### config.mk
export PLATFORM = ihp-sg13g2
export DESIGN_NAME = reorder_buffer_flat
export DESIGN_NICKNAME = d
export VERILOG_FILES = /design/src/rtl/reorder_buffer_pkg.sv /design/src/rtl/reorder_buffer_if.sv /design/src/rtl/rob_entry_array.sv /design/src/rtl/reorder_buffer.sv /design/src/flat_wrapper.sv
export SDC_FILE = /design/constraint.sdc
export NUM_CORES = 1
export LEC_CHECK = 0
export ABC_AREA = 1
export BUFFER_PORTS_ARGS = -buffer_cell sg13g2_buf_1
export CORE_UTILIZATION = 39
export DETAILED_ROUTE_END_ITERATION = 7
export PLACE_DENSITY_LB_ADDON = 0.3
export RECOVER_POWER = 25
export SLEW_MARGIN = 20
export SYNTH_ARGS = -nofsm -noshare
export SYNTH_HDL_FRONTEND = slang
export SYNTH_SLANG_ARGS = --single-unit
### constraint.sdc
create_clock -name clk -period 1.95 [get_ports clk]
set_input_delay 0.195 -clock clk [delete_from_list [all_inputs] [get_ports clk]]
set_output_delay 0.195 -clock clk [all_outputs]
set_load 0.005 [all_outputs]
### src/rtl/reorder_buffer_pkg.sv
// Shared widths and the per-entry control packing for the reorder buffer.
// Result data is stored beside this packing so DATA_WIDTH stays a free parameter.
package reorder_buffer_pkg;

  localparam int unsigned ROB_DATA_WIDTH = 16;
  localparam int unsigned ROB_TAG_WIDTH  = 3;
  localparam int unsigned ROB_DEST_WIDTH = 3;

  typedef logic [ROB_DEST_WIDTH-1:0] dest_reg_t;

  typedef struct packed {
    logic      valid;
    logic      done;
    logic      we;
    logic      ovf;
    dest_reg_t dest_reg;
  } rob_ctrl_t;

  // An overflowing instruction must never reach the register file.
  function automatic logic rob_commit_we(rob_ctrl_t e);
    return e.we & ~e.ovf;
  endfunction

endpackage

### src/rtl/reorder_buffer_if.sv
// Decode, writeback and commit signals of the reorder buffer.
// master = pipeline side, slave = the buffer itself.
interface reorder_buffer_if import reorder_buffer_pkg::*; #(
  parameter int unsigned DATA_WIDTH = ROB_DATA_WIDTH,
  parameter int unsigned TAG_WIDTH  = ROB_TAG_WIDTH
) ();

  logic                  flush;
  logic                  alloc_valid;
  dest_reg_t             alloc_destReg;
  logic                  alloc_we;
  logic                  alloc_ready;
  logic [TAG_WIDTH-1:0]  tail_rob;
  logic                  wb_valid;
  logic [TAG_WIDTH-1:0]  wb_tag;
  logic [DATA_WIDTH-1:0] wb_result;
  logic                  wb_ovf;
  logic                  commit_valid;
  dest_reg_t             commit_destReg;
  logic [DATA_WIDTH-1:0] commit_data;
  logic                  commit_we;
  logic                  commit_exception;
  logic                  empty;

  modport master (
    output flush, alloc_valid, alloc_destReg, alloc_we, wb_valid, wb_tag, wb_result, wb_ovf,
    input  alloc_ready, tail_rob, commit_valid, commit_destReg, commit_data, commit_we,
           commit_exception, empty
  );

  modport slave (
    input  flush, alloc_valid, alloc_destReg, alloc_we, wb_valid, wb_tag, wb_result, wb_ovf,
    output alloc_ready, tail_rob, commit_valid, commit_destReg, commit_data, commit_we,
           commit_exception, empty
  );

endinterface

### src/rtl/rob_entry_array.sv
// Per-entry storage of the reorder buffer: alloc write, writeback write, head read, clear-all.
// Clear-all has priority over every other write on the same edge.
module rob_entry_array import reorder_buffer_pkg::*; #(
  parameter int unsigned DATA_WIDTH = ROB_DATA_WIDTH,
  parameter int unsigned TAG_WIDTH  = ROB_TAG_WIDTH,
  localparam int unsigned DEPTH     = 2 ** TAG_WIDTH
) (
  input  logic                  i_clk,
  input  logic                  i_rst_n,
  input  logic                  i_clear,
  input  logic                  i_alloc_en,
  input  logic [TAG_WIDTH-1:0]  i_alloc_idx,
  input  dest_reg_t             i_alloc_dest,
  input  logic                  i_alloc_we,
  input  logic                  i_wb_en,
  input  logic [TAG_WIDTH-1:0]  i_wb_idx,
  input  logic [DATA_WIDTH-1:0] i_wb_result,
  input  logic                  i_wb_ovf,
  input  logic                  i_retire_en,
  input  logic [TAG_WIDTH-1:0]  i_head_idx,
  output rob_ctrl_t             o_head_ctrl,
  output logic [DATA_WIDTH-1:0] o_head_result,
  output logic [DEPTH-1:0]      o_valid
);

  rob_ctrl_t             r_ctrl   [DEPTH];
  logic [DATA_WIDTH-1:0] r_result [DEPTH];

  always_ff @(posedge i_clk or negedge i_rst_n) begin
    if (!i_rst_n) begin
      for (int i = 0; i < DEPTH; i++) begin
        r_ctrl[i]   <= '0;
        r_result[i] <= '0;
      end
    end else if (i_clear) begin
      for (int i = 0; i < DEPTH; i++) begin
        r_ctrl[i].valid <= 1'b0;
        r_ctrl[i].done  <= 1'b0;
      end
    end else begin
      if (i_retire_en) begin
        r_ctrl[i_head_idx].valid <= 1'b0;
      end
      if (i_alloc_en) begin
        r_ctrl[i_alloc_idx] <= '{valid: 1'b1, done: 1'b0, we: i_alloc_we, ovf: 1'b0,
                                 dest_reg: i_alloc_dest};
      end
      if (i_wb_en) begin
        r_ctrl[i_wb_idx].done <= 1'b1;
        r_ctrl[i_wb_idx].ovf  <= i_wb_ovf;
        r_result[i_wb_idx]    <= i_wb_result;
      end
    end
  end

  always_comb begin
    o_valid = '0;
    for (int i = 0; i < DEPTH; i++) begin
      o_valid[i] = r_ctrl[i].valid;
    end
  end

  assign o_head_ctrl   = r_ctrl[i_head_idx];
  assign o_head_result = r_result[i_head_idx];

endmodule

### src/rtl/reorder_buffer.sv
// In-order completion buffer: allocates tags at decode, accepts tagged writeback out of
// order, retires one entry per cycle in allocation order; an overflow retire flushes all.
module reorder_buffer import reorder_buffer_pkg::*; #(
  parameter int unsigned DATA_WIDTH = ROB_DATA_WIDTH,
  parameter int unsigned TAG_WIDTH  = ROB_TAG_WIDTH
) (
  input logic              clk,
  input logic              reset,
  reorder_buffer_if.slave  rob_bus
);

  localparam int unsigned         DEPTH      = 2 ** TAG_WIDTH;
  localparam logic [TAG_WIDTH:0]  FULL_COUNT = (TAG_WIDTH + 1)'(DEPTH);

  logic [TAG_WIDTH-1:0]  r_head;
  logic [TAG_WIDTH-1:0]  r_tail;
  logic [TAG_WIDTH:0]    r_count;
  logic                  r_commit_valid;
  dest_reg_t             r_commit_dest;
  logic [DATA_WIDTH-1:0] r_commit_data;
  logic                  r_commit_we;
  logic                  r_commit_exc;

  rob_ctrl_t             w_head_ctrl;
  logic [DATA_WIDTH-1:0] w_head_result;
  logic [DEPTH-1:0]      w_valid;
  logic                  w_alloc_ready;
  logic                  w_alloc;
  logic                  w_wb;
  logic                  w_commit;
  logic                  w_exc;
  logic                  w_clear;

  // Ready uses the pre-edge count, so a full buffer cannot refill on the edge it commits.
  assign w_alloc_ready = (r_count < FULL_COUNT) && !rob_bus.flush;
  assign w_alloc       = rob_bus.alloc_valid && w_alloc_ready;
  assign w_wb          = rob_bus.wb_valid && w_valid[rob_bus.wb_tag];
  assign w_commit      = w_head_ctrl.valid && w_head_ctrl.done && !rob_bus.flush;
  assign w_exc         = w_commit && w_head_ctrl.ovf;
  assign w_clear       = rob_bus.flush || w_exc;

  rob_entry_array #(
    .DATA_WIDTH (DATA_WIDTH),
    .TAG_WIDTH  (TAG_WIDTH)
  ) u_entries (
    .i_clk         (clk),
    .i_rst_n       (reset),
    .i_clear       (w_clear),
    .i_alloc_en    (w_alloc),
    .i_alloc_idx   (r_tail),
    .i_alloc_dest  (rob_bus.alloc_destReg),
    .i_alloc_we    (rob_bus.alloc_we),
    .i_wb_en       (w_wb),
    .i_wb_idx      (rob_bus.wb_tag),
    .i_wb_result   (rob_bus.wb_result),
    .i_wb_ovf      (rob_bus.wb_ovf),
    .i_retire_en   (w_commit),
    .i_head_idx    (r_head),
    .o_head_ctrl   (w_head_ctrl),
    .o_head_result (w_head_result),
    .o_valid       (w_valid)
  );

  always_ff @(posedge clk or negedge reset) begin
    if (!reset) begin
      r_head  <= '0;
      r_tail  <= '0;
      r_count <= '0;
    end else if (w_clear) begin
      r_head  <= '0;
      r_tail  <= '0;
      r_count <= '0;
    end else begin
      if (w_commit) begin
        r_head <= r_head + TAG_WIDTH'(1);
      end
      if (w_alloc) begin
        r_tail <= r_tail + TAG_WIDTH'(1);
      end
      r_count <= r_count + (TAG_WIDTH + 1)'(w_alloc) - (TAG_WIDTH + 1)'(w_commit);
    end
  end

  always_ff @(posedge clk or negedge reset) begin
    if (!reset) begin
      r_commit_valid <= 1'b0;
      r_commit_dest  <= '0;
      r_commit_data  <= '0;
      r_commit_we    <= 1'b0;
      r_commit_exc   <= 1'b0;
    end else begin
      r_commit_valid <= w_commit;
      if (w_commit) begin
        r_commit_dest <= w_head_ctrl.dest_reg;
        r_commit_data <= w_head_result;
        r_commit_we   <= rob_commit_we(w_head_ctrl);
        r_commit_exc  <= w_head_ctrl.ovf;
      end
    end
  end

  assign rob_bus.alloc_ready      = w_alloc_ready;
  assign rob_bus.tail_rob         = r_tail;
  assign rob_bus.empty            = (r_count == '0);
  assign rob_bus.commit_valid     = r_commit_valid;
  assign rob_bus.commit_destReg   = r_commit_dest;
  assign rob_bus.commit_data      = r_commit_data;
  assign rob_bus.commit_we        = r_commit_we;
  assign rob_bus.commit_exception = r_commit_exc;

endmodule

### src/flat_wrapper.sv
// flat-port wrapper written by rule: the top's interface ports become plain ports
module reorder_buffer_flat import reorder_buffer_pkg::*;
#(
  parameter int unsigned DATA_WIDTH = ROB_DATA_WIDTH,
  parameter int unsigned TAG_WIDTH  = ROB_TAG_WIDTH
)
  (clk, reset, rob_bus_flush, rob_bus_alloc_valid, rob_bus_alloc_destReg, rob_bus_alloc_we, rob_bus_wb_valid, rob_bus_wb_tag, rob_bus_wb_result, rob_bus_wb_ovf, rob_bus_alloc_ready, rob_bus_tail_rob, rob_bus_commit_valid, rob_bus_commit_destReg, rob_bus_commit_data, rob_bus_commit_we, rob_bus_commit_exception, rob_bus_empty);
  reorder_buffer_if #(.DATA_WIDTH(DATA_WIDTH), .TAG_WIDTH(TAG_WIDTH)) rob_bus_i ();
  input logic clk;
  input logic reset;
  input wire logic [$bits(rob_bus_i.flush)-1:0] rob_bus_flush;
  input wire logic [$bits(rob_bus_i.alloc_valid)-1:0] rob_bus_alloc_valid;
  input wire logic [$bits(rob_bus_i.alloc_destReg)-1:0] rob_bus_alloc_destReg;
  input wire logic [$bits(rob_bus_i.alloc_we)-1:0] rob_bus_alloc_we;
  input wire logic [$bits(rob_bus_i.wb_valid)-1:0] rob_bus_wb_valid;
  input wire logic [$bits(rob_bus_i.wb_tag)-1:0] rob_bus_wb_tag;
  input wire logic [$bits(rob_bus_i.wb_result)-1:0] rob_bus_wb_result;
  input wire logic [$bits(rob_bus_i.wb_ovf)-1:0] rob_bus_wb_ovf;
  output wire logic [$bits(rob_bus_i.alloc_ready)-1:0] rob_bus_alloc_ready;
  output wire logic [$bits(rob_bus_i.tail_rob)-1:0] rob_bus_tail_rob;
  output wire logic [$bits(rob_bus_i.commit_valid)-1:0] rob_bus_commit_valid;
  output wire logic [$bits(rob_bus_i.commit_destReg)-1:0] rob_bus_commit_destReg;
  output wire logic [$bits(rob_bus_i.commit_data)-1:0] rob_bus_commit_data;
  output wire logic [$bits(rob_bus_i.commit_we)-1:0] rob_bus_commit_we;
  output wire logic [$bits(rob_bus_i.commit_exception)-1:0] rob_bus_commit_exception;
  output wire logic [$bits(rob_bus_i.empty)-1:0] rob_bus_empty;
  assign rob_bus_i.flush = rob_bus_flush;
  assign rob_bus_i.alloc_valid = rob_bus_alloc_valid;
  assign rob_bus_i.alloc_destReg = rob_bus_alloc_destReg;
  assign rob_bus_i.alloc_we = rob_bus_alloc_we;
  assign rob_bus_i.wb_valid = rob_bus_wb_valid;
  assign rob_bus_i.wb_tag = rob_bus_wb_tag;
  assign rob_bus_i.wb_result = rob_bus_wb_result;
  assign rob_bus_i.wb_ovf = rob_bus_wb_ovf;
  assign rob_bus_alloc_ready = rob_bus_i.alloc_ready;
  assign rob_bus_tail_rob = rob_bus_i.tail_rob;
  assign rob_bus_commit_valid = rob_bus_i.commit_valid;
  assign rob_bus_commit_destReg = rob_bus_i.commit_destReg;
  assign rob_bus_commit_data = rob_bus_i.commit_data;
  assign rob_bus_commit_we = rob_bus_i.commit_we;
  assign rob_bus_commit_exception = rob_bus_i.commit_exception;
  assign rob_bus_empty = rob_bus_i.empty;
  reorder_buffer #(.DATA_WIDTH(DATA_WIDTH), .TAG_WIDTH(TAG_WIDTH)) u_core (.clk(clk), .reset(reset), .rob_bus(rob_bus_i));
endmodule
==> metrics.csv, run 1 <==
metric,value,unit
initial antenna violation count,0,
vias in the first global route,8621,
Ports,56,
HPWL after DPL,29000,um
Antenna Violating Nets Remaining,0,
startpoint types,flip-flop,
post-synth top area cell,dfrbpq_1,
Cell variety after synth,27,
post-synthesis register bit count,216,
Tcrit/Tclk final,92.5,%
min Tclk post-route,1.80,ns
initial DRC count,463,
Worst R2R Path Depth,14,
Reg-to-Reg End,u_core.u_entries.r_result[122]$_DFFE_PN0P_,
first-pass GRT wire length,59500,um
Peak VDD IR,8280,uV
Num CTS Buffers,32,
"Hold Violations, Final",0,
most common cell in the netlist,dfrbpq_1,
# H-tree levels,2,
final hold slack,0.112,ns
total power,10.3,mW
Max Cap Viol,0,
Pre-Repair DR Iteration Count,5,
r2r setup slk,0.15,ns
CP max FO,7,
Slew headroom,83.2,%
Synth Flop Type,dfrbpq_1,
NumNets Final,1294,
Ys Warns,1,
"Slew Viols, Final",0,
Root Buffer,buf_8,
total track usage,7.76,%
P_leak,1760,nW
Mapped Nets,1112,
DRC viols,0,
synth top area cells,"dfrbpq_1 56%, o21ai_1 9.4%, nand2_1 7.0%",
layout cell share with drive strength beyond 1,12.8,%
Mapped Avg Cell Area,17.5,um^2
Worst EP required,2.11,ns
total wire length,38400,um
largest net degree at the start of global routing,9,
pwr dens,496,nW/um^2
tap cell count,0,
DR vias,8279,
"Seq/Total Area, Yosys",55.8,%
Fmax,554,MHz
cell area after synthesis,19000,um^2
CP Class,reg -> reg,
hold crit path type,in -> reg,
Hold Path End,u_core.u_entries.r_ctrl[12]$_DFF_PN0_,
Rows,57,
Yosys top cell area share,55.8,%
setup violators final,0,
worst skew pair latency,0.31,ns
vias per cell,6.55,
outcome,"complete, no violations",
"Reg clk slew, reported paths",0.03,ns
WHS Path Cells,3,
# diodes,0,
CP arrival,1.97,ns
Final TNS setup,0,ns
Die X,255,um
Post-DP Area,19400,um^2
Area Growth Syn to Fin,10.1,%
worst slew pin tran,0.422,ns
die area,65300,um^2
Final Wtd Congestion,0.488,
CTS tree,built,
Die Y,255,um
Routed WL per cell,30.4,um
fill count,2877,
Clock Skew,0.0139,ns
Initial Util,40.0,%
Cells after Synth,1083,
"Remaining Overflow, GRT",0,
reg2reg start,u_core.r_head[0]$_DFFE_PN0P_,
max-fanout violation count,0,
top post-synthesis cells by count,"216 x dfrbpq_1, 196 x o21ai_1, 183 x nand2_1",
Worst setup EP type,flip-flop,
Post-CTS Hold Buffers,0,
Bufs on Longest Clock Path,3,
area of the core,47400,um^2
RSZ-0062 raised after global routing,false,
post-route cell area,20900,um^2
hold_sp,rob_bus_wb_valid,
clock sink total,216,
Buffers on Ports,55,
## critical path, stage by stage (launching register included)
cell and delay (ns):
dfrbpq_1 0.26, nand2_2 0.15, buf_1 0.10, nor2_1 0.10, a22oi_1 0.10, nand2_1 0.06, inv_1 0.04, o21ai_1 0.17
inv_4 0.08, buf_1 0.13, nand4_1 0.06, buf_2 0.14, buf_2 0.16, nand2_2 0.06, o21ai_1 0.05
## cells in the final DEF (no fill, tap or decap), types with 2 or more instances in the layout
cell type  synthesis  final
o21ai_1          196    196
a21o_1             2      2
nor2_1            37     37
buf_16             1     28
a221oi_1           4      4
nand4_1           32     32
buf_1             30    181
nand2_2           73     73
xnor2_1            2      2
dfrbpq_1         216    215
nor2_2             3      3
nand2_1          183    183
buf_4              8     13
buf_8             38      6
nand2b_1          32     32
inv_1             56     56
mux2_1            19     19
buf_2              4     34
a22oi_1           64     64
nor3_1            21     21
nand3_1           25     25
nor2b_1            8      8
a21oi_1           23     23
inv_4              3      3
## worst max path at each step
stage	from	end	cells past startpoint	slack, ns
after floorplan	u_core.r_head[0]$_DFFE_PN0P_	u_core.u_entries.r_result[33]$_DFFE_PN0P_	16	0.46
after global placement	u_core.r_head[0]$_DFFE_PN0P_	u_core.u_entries.o_valid[0]$_DFF_PN0_	11	0.13
after detailed placement	u_core.r_head[0]$_DFFE_PN0P_	u_core.u_entries.r_ctrl[15]$_DFFE_PN0P_	13	0.11
after CTS	u_core.r_head[0]$_DFFE_PN0P_	u_core.u_entries.r_result[86]$_DFFE_PN0P_	13	0.1
after global routing	u_core.r_head[0]$_DFFE_PN0P_	u_core.u_entries.r_result[59]$_DFFE_PN0P_	13	0.002
final	u_core.r_head[0]$_DFFE_PN0P_	u_core.u_entries.r_result[122]$_DFFE_PN0P_	14	0.15
## report_power, final
| part | switching [mW] | internal (mW) | total, mW |
|---|---|---|---|
| clock | 1.26 | 2.26 | 3.52 |
| sequential | 0.0819 | 6.29 | 6.37 |
| combinational | 0.273 | 0.176 | 0.449 |
| total | 1.62 | 8.73 | 10.3 |
## routing by layer
metal	vias to the layer above	global-route usage, %	routed length, um
Metal1	4224	-	-
Metal2	3908	18.1	18900
Metal3	147	13.3	18500
Metal4	0	0.0596	1080
Metal5	-	0	0
## final cells by class
type                       instances  area, um^2  area share (%)
clock buffer                      33        1390            6.65
inverter                          60         345            1.65
multi-input combinational        726        6720            32.2
sequential                       216       10600            50.7
timing repair buffer             229        1830            8.79
## sequential cells by signal, summed over array words and instances (netlist names)
| name | flops |
|---|---|
| u_core.u_entries.o_valid | 8 |
| u_core.u_entries.r_ctrl | 48 |
| u_core.rob_bus.commit_data | 16 |
| u_core.rob_bus.commit_we | 1 |
| u_core.rob_bus.commit_valid | 1 |
| u_core.u_entries.r_result | 128 |
| u_core.rob_bus.tail_rob | 3 |
| u_core.r_head | 3 |
| u_core.rob_bus.commit_exception | 1 |
| u_core.rob_bus.commit_destReg | 3 |
| u_core.r_count | 4 |
## metrics by stage
stage               std cells  utilization, %  setup WS, ns
floorplan                1083               -         0.460
detailed placement       1227            41.0         0.113
finish                   1264            44.1         0.146
global route             1264            44.1       0.00225
CTS                      1260            43.9        0.0960
global placement         1226            41.0         0.131
## timing repair
item                                    4_1_cts  5_1_grt
gates resized for setup                       0       36
endpoints found under the setup margin        0      117
setup buffers                                 0        4
## cells by family after synthesis
group | synth area share, %
AO/OA/AOI/OAI | 14.6
XOR/XNOR | 0.230
buffers and inverters | 8.74
flip-flops | 55.8
multiplexers | 1.82
AND/OR/NAND/NOR | 18.8
No activity file was read; power rests on OpenSTA's default activity.
==> run 2: changes to the inputs <==
==> constraint.sdc (replaced) <==
create_clock -name clk -period 2.3 [get_ports clk]
set_input_delay 0.23 -clock clk [delete_from_list [all_inputs] [get_ports clk]]
set_output_delay 0.23 -clock clk [all_outputs]
set_load 0.005 [all_outputs]
==> run 2 against run 1 <==
Total power fell by 15%. Core utilization decreased by 0.62 points. First-iteration DRC count decreased by 14%. Sequential share of layout area increased by 0.72 points. Count of clock-buffer cells in the layout unchanged. Fmax shrank 16%. Wire length fell by 0.91%. Global-route usage decreased by 0.066 points. Die area stayed put. Critical path type unchanged.
==> metrics.csv, run 2 (synthesis results as in run 1) <==
metric,value,unit
Final TNS setup,0,ns
first-pass GRT wire length,59500,um
Root Buffer,buf_8,
Reg-to-Reg End,u_core.u_entries.r_result[28]$_DFFE_PN0P_,
initial antenna violation count,0,
vias per cell,6.54,
"Reg clk slew, reported paths",0.03,ns
Rows,57,
Final Wtd Congestion,0.481,
internal power,7.40,mW
CP arrival,2.30,ns
wl on Metal2,19400,um
total wire length,38100,um
area of the core,47400,um^2
Slew headroom,74.4,%
outcome,"complete, no violations",
clock share of power,34.1,%
Comb power frac,4.3,%
r2r setup slk,0.16,ns
CTS tree,built,
largest net degree at the start of global routing,9,
WP depth,14,
NumNets Final,1271,
die area,65300,um^2
layout cell share with drive strength beyond 1,10.1,%
WHS Path Cells,5,
Detail Route Metal3 WL,18000,um
Bufs and invs on worst path,5,
P_sw,1.37,mW
Critical path origin,u_core.r_head[1]$_DFFE_PN0P_,
CP max stage delay,0.34,ns
initial DRC count,397,
worst skew pair latency,0.30,ns
Sequential Power Share,61.6,%
final core utilization,43.4,%
"Slowest-stage cell, CP",nor2_1,
final hold slack,0.205,ns
dpl cells,1208,
Pre-Repair DR Iteration Count,4,
Reg with most FFs,u_core.u_entries.r_result,
post-CTS setup buffer count,0,
Tcrit/Tclk final,93.2,%
RSZ-0062 raised after global routing,false,
family with the most delay on the worst path,simple AND/OR/NAND/NOR gates,
clock sink total,216,
startpoint types,flip-flop,
number of flip-flops in the largest register,128,
Die Y,255,um
Hold Path End,u_core.r_count[0]$_DFF_PN0_,
min Tclk post-route,2.14,ns
hold_sp,rob_bus_alloc_valid,
reg2reg start,u_core.r_head[1]$_DFFE_PN0P_,
DR vias,8119,
"Slew Viols, Final",0,
tap cell count,0,
# diodes,0,
Fmax,467,MHz
Resized Gates After CTS,0,
CP max FO,8,
final worst setup slack,0.157,ns
"most common cell after layout, fill and taps aside",dfrbpq_1,
HPWL after DPL,28300,um
"Remaining Overflow, GRT",0,
total track usage,7.69,%
Bufs on Longest Clock Path,3,
CP Class,reg -> reg,
Buffers on Ports,55,
Num CTS Buffers,32,
Antenna Violating Nets Remaining,0,
Max Cap Viol,0,
most frequent cells in the layout,"216 x dfrbpq_1, 196 x o21ai_1, 194 x buf_1, 183 x nand2_1, 73 x nand2_2",
Post-CTS Hold Buffers,0,
setup violators final,0,
max-fanout violation count,0,
CP cell instances,nor2_1 > nand3_1 > o21ai_1 > a21oi_1 > nand2_1 > inv_1 > o21ai_1 > inv_4 > buf_1 > nand4_1 > buf_2 > buf_1 > nand2_1 > o21ai_1,
P_leak,1770,nW
Sw Ratio,15.6,%
worst slew pin tran,0.643,ns
Initial Util,40.0,%
pwr dens,426,nW/um^2
vias in the first global route,8589,
hold crit path type,in -> reg,
# H-tree levels,2,
Worst R2R Path Depth,14,
Worst EP required,2.45,ns
Area Growth Syn to Fin,8.54,%
DRC viols,0,
Routed WL per cell,30.7,um
most frequent cell on the critical path,o21ai_1,
Clock Skew,0.0127,ns
Peak VDD IR,11500,uV
Metal4 wire length,692,um
pre-CTS setup slack,0.267,ns
final non-filler cell total,1241,
Ports,56,
Worst setup EP type,flip-flop,
Die X,255,um
"Hold Violations, Final",0,
## run 2: cell count changes in the layout (fill, tap and decap cells not counted)
cell,delta
buf_1,+13
buf_2,-25
buf_4,-11
dfrbpq_1,+1
dfrbpq_2,-1
## run 2: how the worst max path moves through the flow
stage                                                     end  slack [ns]
finish              u_core.u_entries.r_result[28]$_DFFE_PN0P_        0.16
global route        u_core.u_entries.r_result[92]$_DFFE_PN0P_       0.005
detailed placement  u_core.u_entries.r_result[28]$_DFFE_PN0P_        0.27
CTS                 u_core.u_entries.r_result[92]$_DFFE_PN0P_        0.23
floorplan           u_core.u_entries.r_result[33]$_DFFE_PN0P_        0.81
global placement    u_core.u_entries.r_result[94]$_DFFE_PN0P_        0.31
## run 2: power by group through the flow
stage | logic (mW) | registers (mW) | clock network [mW]
after floorplan | 0.232 | 5.43 | 0
after global placement | 0.372 | 5.45 | 0
after detailed placement | 0.378 | 5.45 | 0
after CTS | 0.380 | 5.40 | 3.00
after global routing | 0.429 | 5.41 | 3.13
final | 0.374 | 5.40 | 2.99
## run 2: stage by stage
step	cell area, um^2	power, mW
CTS	20600	8.78
floorplan	19000	5.66
detailed placement	19200	5.82
finish	20600	8.77
global route	20600	8.98
global placement	19200	5.82
## run 2: routing by layer
| metal | vias up | part of all wire (%) | track usage, % |
|---|---|---|---|
| Metal2 | 3815 | 51 | 18.2 |
| Metal4 | 2 | 1.8 | 0.0132 |
| Metal3 | 128 | 47 | 13.0 |
| Metal1 | 4174 | - | - |
| Metal5 | - | 0.013 | 0 |
## run 2: worst min-delay path, cell delays in order
cell     delay [ns]
buf_1          0.05
nand2_1        0.04
inv_1          0.06
a21oi_1        0.05
nor3_1         0.03
## run 2: area by class of cell
cell class | instances | area (um^2)
Clock buffer | 33 | 1390
Fill cell | 2866 | 26800
Inverter | 60 | 345
Multi-Input combinational cell | 726 | 6720
Sequential cell | 216 | 10600
Timing Repair Buffer | 206 | 1540
==> run 3: changes to the inputs <==
--- a/config.mk
+++ b/config.mk
@@ -9,6 +9,7 @@
 export BUFFER_PORTS_ARGS = -buffer_cell sg13g2_buf_1
 export CORE_UTILIZATION = 39
 export DETAILED_ROUTE_END_ITERATION = 7
+export GPL_TIMING_DRIVEN = 0
 export PLACE_DENSITY_LB_ADDON = 0.3
 export RECOVER_POWER = 25
 export SLEW_MARGIN = 20
==> run 3 against run 2 <==
Die area is the same. Count of clock-buffer cells in the layout is the same. Largest power group unchanged. Critical endpoint is now u_core.u_entries.r_result[66]$_DFFE_PN0P_. Register-to-register slack lost 0.05 ns. Critical path type unchanged. Clock power grew 1%. Clock skew shrank 0.0030 ns. Non-clock buffer count grew 40. Total power grew 0.70%. Cell area grew 5.8%. First-iteration DRC count grew 74%. Sequential cell count is the same. Sequential power is essentially flat.
==> metrics.csv, run 3 (synthesis results as in run 1) <==
metric,value,unit
HPWL after DPL,37000,um
clock sink total,216,
Bufs on Longest Clock Path,3,
Tcrit/Tclk final,95.2,%
max-fanout violation count,0,
NumNets Final,1311,
Die Y,255,um
worst slew pin tran,0.404,ns
Comb power frac,4.6,%
fill count,2823,
Worst setup EP type,flip-flop,
# H-tree levels,2,
Slew headroom,83.9,%
Final Wtd Congestion,0.473,
final non-filler cell total,1281,
vias per cell,7.01,
RSZ-0062 raised after global routing,false,
Antenna Violating Nets Remaining,0,
vias in the first global route,8987,
setup violators final,0,
"Remaining Overflow, GRT",0,
Rows,57,
total wire length,49200,um
startpoint types,flip-flop,
"Reg clk slew, reported paths",0.03,ns
reg2reg start,u_core.r_head[0]$_DFFE_PN0P_,
Critical path origin,u_core.r_head[0]$_DFFE_PN0P_,
layout cell share with drive strength beyond 1,15.9,%
final core utilization,46.0,%
Sw Ratio,16.1,%
internal power,7.41,mW
P_sw,1.42,mW
Reg with most FFs,u_core.u_entries.r_result,
Max Cap Viol,0,
area of the core,47400,um^2
Routed WL per cell,38.4,um
# diodes,0,
tap cell count,0,
Clock Skew,0.00972,ns
Ports,56,
Peak VDD IR,6960,uV
worst skew pair latency,0.31,ns
CTS tree,built,
initial antenna violation count,0,
Num CTS Buffers,32,
Area Growth Syn to Fin,14.8,%
first-pass GRT wire length,71400,um
CP max FO,8,
initial DRC count,690,
"most common cell after layout, fill and taps aside",dfrbpq_1,
pwr dens,406,nW/um^2
Buffers on Ports,53,
Die X,255,um
hold crit path type,in -> reg,
Worst EP required,2.47,ns
CP arrival,2.36,ns
DRC viols,0,
Pre-Repair DR Iteration Count,5,
DR vias,8976,
CP Class,reg -> reg,
largest net degree at the start of global routing,9,
Fmax,457,MHz
"Hold Violations, Final",0,
"Slew Viols, Final",0,
most frequent cells in the layout,"216 x dfrbpq_1, 196 x o21ai_1, 181 x nand2_1, 160 x buf_1, 75 x nand2_2",
Sequential Power Share,61.2,%
outcome,"complete, no violations",
min Tclk post-route,2.19,ns
hold_sp,rob_bus_alloc_valid,
die area,65300,um^2
clock share of power,34.3,%
P_leak,1730,nW
Initial Util,40.0,%
dpl cells,1240,
Root Buffer,buf_8,
number of flip-flops in the largest register,128,
total track usage,9.82,%
## run 3: cell count changes in the layout (fill, tap and decap cells not counted), moves of 2 or more
cell     delta
buf_8      +39
buf_2       +7
buf_1      -34
nand2_1     -2
nor2_1      -2
nor2_2      +2
buf_4      +27
nand2_2     +2
## run 3: worst paths after layout
check | slack, ns | to | depth (start not counted)
min in group asynchronous | 0.61 | u_core.u_entries.r_result[62]$_DFFE_PN0P_ | 3
max reg2reg | 0.11 | u_core.u_entries.r_result[66]$_DFFE_PN0P_ | 21
min reg2reg | 0.29 | u_core.u_entries.r_result[10]$_DFFE_PN0P_ | 2
max | 0.11 | u_core.u_entries.r_result[66]$_DFFE_PN0P_ | 21
max in group asynchronous | 0.96 | u_core.u_entries.r_result[51]$_DFFE_PN0P_ | 6
min | 0.20 | u_core.r_count[0]$_DFF_PN0_ | 5
## run 3: layout make-up
class | instances | area, um^2 | area share, %
multi-input cells | 726 | 6740 | 30.9
inverters | 60 | 350 | 1.61
plain buffers | 81 | 1310 | 6.03
clock buffers | 33 | 1390 | 6.38
flip-flops and latches | 216 | 10600 | 48.6
repair buffers | 165 | 1400 | 6.45
## run 3: power groups by stage
stage          Clock [mW]  Sequential (mW)  Combinational [mW]
6_report             3.03             5.40               0.402
5_1_grt              3.16             5.41               0.452
4_1_cts              3.02             5.40               0.398
3_5_place_dp            0             5.44               0.394
3_3_place_gp            0             5.52               0.361
2_1_floorplan           0             5.43               0.232
## run 3: through the flow
stage                     hold slack [ns]  area (um^2)  power (mW)  TNS [ns]  worst slack [ns]
final                               0.204        21800        8.83         0             0.111
after global routing                0.209        21800        9.02         0            0.0150
after CTS                           0.194        21600        8.82         0           0.00933
after floorplan                     0.265        19000        5.66         0             0.810
after detailed placement            0.280        20100        5.84    -88.01            -0.649
after global placement              0.277        19300        5.88   -717.21             -3.39
## run 3: repair_timing
| item | 4_1_cts | 5_1_grt |
|---|---|---|
| gates resized for setup | 43 | 23 |
| setup buffers | 5 | 3 |
| hold buffers | 0 | 0 |
| pin swaps | 4 | 7 |
| endpoints found under the setup margin | 196 | 150 |
## run 3: routing by layer
metal | track usage (%) | wire length, um
Metal5 | 0.0689 | 136
Metal4 | 0.371 | 2560
Metal3 | 16.8 | 23600
Metal2 | 22.6 | 22900
## run 3: critical path, stage by stage (launching register included)
cell and delay (ns):
dfrbpq_1 0.19, buf_8 0.08, buf_8 0.08, inv_4 0.03
nand2_2 0.05, nor2_1 0.04, nor2_1 0.06, nand3_1 0.11
nand3_1 0.09, buf_8 0.09, buf_4 0.11, o21ai_1 0.08
buf_4 0.09, buf_8 0.09, inv_4 0.04, buf_16 0.07
buf_4 0.11, nand4_1 0.17, buf_8 0.15, buf_8 0.08
buf_2 0.14, o21ai_1 0.11
